===== config.mk =====
export PLATFORM = asap7
export DESIGN_NAME = mem_stage_lsu
export DESIGN_NICKNAME = d
export VERILOG_FILES = /design/src/rtl/mem_stage_lsu.sv
export SDC_FILE = /design/constraint.sdc
export NUM_CORES = 1
export LEC_CHECK = 0
export BUFFER_PORTS_ARGS = -buffer_cell BUFx3_ASAP7_75t_R
export CAP_MARGIN = 20
export CORE_ASPECT_RATIO = 2
export CORE_UTILIZATION = 54
export CORNER = TC
export DETAILED_ROUTE_END_ITERATION = 10
export PLACE_DENSITY = 0.81
export SLEW_MARGIN = 10
export SYNTH_ARGS = -nofsm -noshare
export SYNTH_HDL_FRONTEND = slang
export SYNTH_SLANG_ARGS = --single-unit

===== constraint.sdc =====
# times in ps, capacitances in fF
create_clock -name clk -period 825 [get_ports clk]
set_input_delay 123.75 -clock clk [delete_from_list [all_inputs] [get_ports clk]]
set_output_delay 123.75 -clock clk [all_outputs]
set_load 10 [all_outputs]

===== src/rtl/mem_stage_lsu.sv =====
// MEM-stage load/store unit: steers byte/half/word lanes onto a req/ack data bus and stalls the pipeline until the access completes.
// Optional build macro MISALIGN_TRAP_EN: trap misaligned half/word accesses instead of truncating the address.
module mem_stage_lsu #(
    parameter int unsigned TIMEOUT_CYCLES = 255
) (
    input  logic        clk,
    input  logic        rst,
    input  logic        MemReadM,
    input  logic        MemWriteM,
    input  logic [2:0]  funct3M,
    input  logic [31:0] ALUResultM,
    input  logic [31:0] WriteDataM,
    output logic [31:0] ReadDataM,
    output logic        StallM,
    output logic        ErrM,
    output logic        MisalignM,
    output logic        dmem_req,
    output logic        dmem_we,
    output logic [31:0] dmem_addr,
    output logic [31:0] dmem_wdata,
    output logic [3:0]  dmem_be,
    input  logic        dmem_ack,
    input  logic [31:0] dmem_rdata
);

    localparam logic [1:0] S_IDLE = 2'd0;
    localparam logic [1:0] S_REQ  = 2'd1;
    localparam logic [1:0] S_DONE = 2'd2;

    // Counter only has to reach TIMEOUT_CYCLES-1 (the last REQ cycle before abort).
    localparam int CNT_W = (TIMEOUT_CYCLES > 1) ? $clog2(TIMEOUT_CYCLES) : 1;
    localparam logic [CNT_W-1:0] CNT_LAST =
        CNT_W'((TIMEOUT_CYCLES > 0) ? TIMEOUT_CYCLES - 1 : 0);

`ifdef MISALIGN_TRAP_EN
    localparam bit TRAP_EN = 1'b1;
`else
    localparam bit TRAP_EN = 1'b0;
`endif

    logic [1:0]       state_q, state_d;
    logic [CNT_W-1:0] cnt_q;
    logic             req_q, we_q, err_q, mis_q;
    logic [31:0]      addr_q, wdata_q, rdata_q;
    logic [3:0]       be_q;
    logic [2:0]       f3_q;
    logic [1:0]       off_q;

    logic        access, byte_acc, half_acc, misalign, trap_now, timeout_hit;
    logic [3:0]  be_d;
    logic [31:0] wdata_d, load_ext;
    logic [7:0]  byte_sel;
    logic [15:0] half_sel;

    assign access = MemReadM | MemWriteM;

    // Size decode: a store wins when both strobes are high; unknown funct3 falls back to word.
    always_comb begin
        byte_acc = 1'b0;
        half_acc = 1'b0;
        if (MemWriteM) begin
            byte_acc = (funct3M == 3'b000);
            half_acc = (funct3M == 3'b001);
        end else begin
            byte_acc = (funct3M == 3'b000) || (funct3M == 3'b100);
            half_acc = (funct3M == 3'b001) || (funct3M == 3'b101);
        end
    end

    always_comb begin
        be_d    = 4'hF;
        wdata_d = WriteDataM;
        if (MemWriteM) begin
            if (byte_acc) begin
                be_d    = 4'b0001 << ALUResultM[1:0];
                wdata_d = {4{WriteDataM[7:0]}};
            end else if (half_acc) begin
                be_d    = ALUResultM[1] ? 4'b1100 : 4'b0011;
                wdata_d = {2{WriteDataM[15:0]}};
            end
        end
    end

    assign misalign    = half_acc ? ALUResultM[0] : (!byte_acc && (ALUResultM[1:0] != 2'b00));
    assign trap_now    = TRAP_EN && misalign;
    assign timeout_hit = (TIMEOUT_CYCLES != 0) && (cnt_q == CNT_LAST);

    always_comb begin
        case (off_q)
            2'd0:    byte_sel = dmem_rdata[7:0];
            2'd1:    byte_sel = dmem_rdata[15:8];
            2'd2:    byte_sel = dmem_rdata[23:16];
            default: byte_sel = dmem_rdata[31:24];
        endcase
        half_sel = off_q[1] ? dmem_rdata[31:16] : dmem_rdata[15:0];
        case (f3_q)
            3'b000:  load_ext = {{24{byte_sel[7]}}, byte_sel};
            3'b100:  load_ext = {24'b0, byte_sel};
            3'b001:  load_ext = {{16{half_sel[15]}}, half_sel};
            3'b101:  load_ext = {16'b0, half_sel};
            default: load_ext = dmem_rdata;
        endcase
    end

    always_comb begin
        state_d = state_q;
        case (state_q)
            S_IDLE:  if (access) state_d = trap_now ? S_DONE : S_REQ;
            S_REQ:   if (dmem_ack || timeout_hit) state_d = S_DONE;
            S_DONE:  state_d = S_IDLE;
            default: state_d = S_IDLE;
        endcase
    end

    always_ff @(posedge clk or posedge rst) begin
        if (rst) begin
            state_q <= S_IDLE;
            cnt_q   <= '0;
            req_q   <= 1'b0;
            we_q    <= 1'b0;
            addr_q  <= '0;
            wdata_q <= '0;
            be_q    <= '0;
            f3_q    <= '0;
            off_q   <= '0;
            rdata_q <= '0;
            err_q   <= 1'b0;
            mis_q   <= 1'b0;
        end else begin
            state_q <= state_d;
            err_q   <= 1'b0;
            mis_q   <= 1'b0;
            case (state_q)
                S_IDLE: begin
                    if (access && trap_now) begin
                        mis_q   <= 1'b1;
                        rdata_q <= '0;
                    end else if (access) begin
                        req_q   <= 1'b1;
                        we_q    <= MemWriteM;
                        addr_q  <= {ALUResultM[31:2], 2'b00};
                        wdata_q <= wdata_d;
                        be_q    <= be_d;
                        f3_q    <= funct3M;
                        off_q   <= ALUResultM[1:0];
                        cnt_q   <= '0;
                    end
                end
                S_REQ: begin
                    if (dmem_ack) begin
                        req_q <= 1'b0;
                        if (!we_q) rdata_q <= load_ext;
                    end else if (timeout_hit) begin
                        req_q   <= 1'b0;
                        rdata_q <= '0;
                        err_q   <= 1'b1;
                    end else begin
                        cnt_q <= cnt_q + 1'b1;
                    end
                end
                default: ;
            endcase
        end
    end

    assign StallM     = !rst && access && (state_q != S_DONE);
    assign ReadDataM  = rdata_q;
    assign ErrM       = err_q;
    assign MisalignM  = mis_q;
    assign dmem_req   = req_q;
    assign dmem_we    = we_q;
    assign dmem_addr  = addr_q;
    assign dmem_wdata = wdata_q;
    assign dmem_be    = be_q;

endmodule


==> impl_results.md <==
- Vias: roughly 7.5k
- CTS hold repair buffers: 0
- Max_cap viols: 0
- Most common cell on crit path: BUFx3
- Sequential fraction of the synthesis area: a little under half
- Grt ovf: 0
- HPWL after DPL: between 1.5 and 2 mm
- Hold WC Path Type: reg2reg
- Slowest-stage cell, CP: OA211x2
- Worst path cell trace: BUFx3 > OR2x2 > OA211x2 > BUFx3
- # H-tree levels: 4
- Yosys top cell by area: DFFASRHQNx1
- Commonest non-fill, non-tap cell in the layout: BUFx3
- Int Pwr: about 640 uW
- Global placement routability congestion: around 0.59
- Clock skew: between 5 and 6 ps
- Actual slew at the worst max-slew pin: about 240 ps
- Postcts setup bufs: 0
- CP Buf/Inv Count: 2
- Area contributors post-synth: DFFASRHQNx1 (48%), AO21x1 (6.8%), OA21x2 (6.5%)
- Starting Density: between 50% and 60%
- Adder-Cell Fraction of Synth Area: 0%
- RSZ-0062 raised after global routing: no
- Drt via density: slightly below 7
- Crit share post-route: a little under three fifths
- Largest family of logic cells by synthesized area: compound AO/OA/AOI/OAI gates
- Synth cell types: 30
- CTS Buf Count: 17
- Core area: 166 um2
- Worst-path clk slew: 13 ps
- # port buffers: ~200
- DRT Pass-1 Iters: 4
- Pwr Density: around 10000 nW/um2
- DRT antenna net count: 0
- Final net count: 1063
- Top FF cell, synth: DFFASRHQNx1
- Final-report max-slew violation count: 0
- Sequential power share: 25.9%
- Cell Area, Synth: 91.8 um2
- Die X: 11.2 um
- CP Capture Type: output pin
- Gate Count Post-Synth: 663
- Die footprint: 229 um2
- Clock Root Buffer: BUFx4
- Wire length on M4: about 270 um
- # diodes: 0
- Hold WS: about 57 ps
- # IOs: about 210
- Vias in the first global route: between 7k and 8k
- Maximum clock path buffer count: 2
- Final setup TNS: 0 ps
- Seq cells post-synth: roughly 120
- WL M2: approximately 640 um
- Simple-gate share of the synthesized area: roughly 13%
- Switching power: about 570 uW
- Area fraction of the dominant cell type after synthesis: a little under half
- Post-Route WL: 2.34 mm
- Syn Area/Cell: 0.138 um2
- CP max stage delay: 78 ps
- Post-synthesis async set-or-reset flop share: 100%
- Yosys warning count: 1
- Initial drt markers: ~220
- Peak supply drop: ~2.8 mV
- Minimum clock period: ~460 ps
- Worst EP arrival: 338 ps
- Clk network pwr share: 15.8%
- Worst-Skew Late Latency: between 80 and 90 ps
- Sw Share: a little under half
- Synth-to-Final Area Change: 31.4%
- Pin count of the biggest net entering global routing: 64
- TritonCTS Sinks: approximately 120
- XOR/XNOR Fraction of Synth Area: less than 1%
- Wire length per cell: around 2.1 um
- Worst EP required: 701 ps
- Post_cts resized: 0
- Hold Vio Cnt, Final: 0
- Most frequent cells in the layout: BUFx3 (209), INVx1 (124), DFFASRHQNx1 (116), TIEHIx1 (116), AO21x1 (71)
- Share of cells above drive strength 1: just under 40%
- Lkg Pwr: 0.0860 uW
- Compound-Gate Fraction of Synth Area: between 20 and 30%
- GRT Total Usage: ~13%
- Startpoint Class: input port
- Die Ht: between 20 and 25 um
- Kind of cell adding the most delay to the critical path: compound AO/OA/AOI/OAI gates
- Wire length on M3: around 1.3 mm
- Run status: finished clean
- Combinational power share: between 50% and 60%
- Worst-path fanout max: 47
- Slew HR: about a quarter
- CTS tree: built
- Final setup vio count: 0
- Rows: 67
- DR DRC count: 0
- First-pass GRT wire length: ~3.6 mm
- Fmax: about 2200 MHz
- Worst Setup Path Type: in2out
==> cell type report <==
cell class              count  area, um2
inverters                 126       5.55
clock buffers              26       4.88
clock inverters             5      0.408
fillers                   920       45.5
flip-flops and latches    116       44.0
tie cells                 119       5.21
well taps                 134       3.91
repair buffers            209       18.3
multi-input cells         370       38.3
==> registers in the layout, indices dropped and copies added, names as in the netlist <==
name,cells
off_q,2
dmem_we,1
dmem_be,4
ErrM,1
ReadDataM,32
dmem_addr,30
dmem_wdata,32
dmem_req,1
f3_q,3
cnt_q,8
state_q,2
==> worst reg2reg max path: stages, from the launching register on <==
cell and delay (ps):
DFFASRHQNx1 73, AND2x2 84, NAND2x1 58, BUFx3 63
OR3x1 50, OA21x2 21
==> power groups by stage <==
stage / Sequential [uW] / Combinational, uW / Clock (uW)
floorplan: 305 / 571 / 0
global placement: 315 / 701 / 0
detailed placement: 316 / 704 / 0
CTS: 313 / 706 / 192
global route: 317 / 726 / 198
finish: 313 / 704 / 191
==> cells in the mapped netlist, types with 3 or more instances <==
master       count
OR2x2            3
AND3x1          24
OAI21x1          5
OA21x2          58
BUFx2           46
OR4x1            5
OA211x2         28
AO21x1          71
AND2x2          42
NAND2x1         27
AOI21x1         15
DFFASRHQNx1    116
OR3x1           21
OAI22x1         17
AO32x1           4
AO221x1         21
INVx1          125
AO22x1          19
==> final timing paths <==
check,from,endpoint,slack [ps],depth (start not counted)
max,MemWriteM,StallM,363,4
min,ReadDataM[17],ReadDataM[17],57,1
max reg2reg,state_q[0],dmem_wdata[23],455,5
min reg2reg,ReadDataM[17],ReadDataM[17],57,1
max in group asynchronous,rst,dmem_wdata[9],584,3
min in group asynchronous,rst,ReadDataM[12],73,2
==> per-layer routing <==
layer	GRT usage, %	share of wire, %
M5	6.45	7.0
M4	5.02	11
M6	0	0
M3	27.9	54
M2	22.3	27
M7	0	0
==> through the flow <==
| stage | worst slack [ps] | instance area, um2 | cells | utilization, % | power, uW |
|---|---|---|---|---|---|
| global route | 358 | 121 | 1105 | 72.6 | 1240 |
| finish | 363 | 121 | 1105 | 72.6 | 1210 |
| detailed placement | 368 | 115 | 1074 | 69.4 | 1020 |
| global placement | 369 | 115 | 1074 | 69.4 | 1020 |
| CTS | 368 | 121 | 1105 | 72.6 | 1210 |
| floorplan | 110 | 96.9 | 780 | - | 876 |
==> cells by family (layout without fill, tap and decap cells) <==
group	count (synthesis)	after routing
other	2	119
and+or+nand+nor	130	130
AOI/OAI and AO/OA	238	238
buffers and inverters	175	366
DFF	116	116
xor gates and xnor gates	2	2
(Power assumes the default switching activity.)
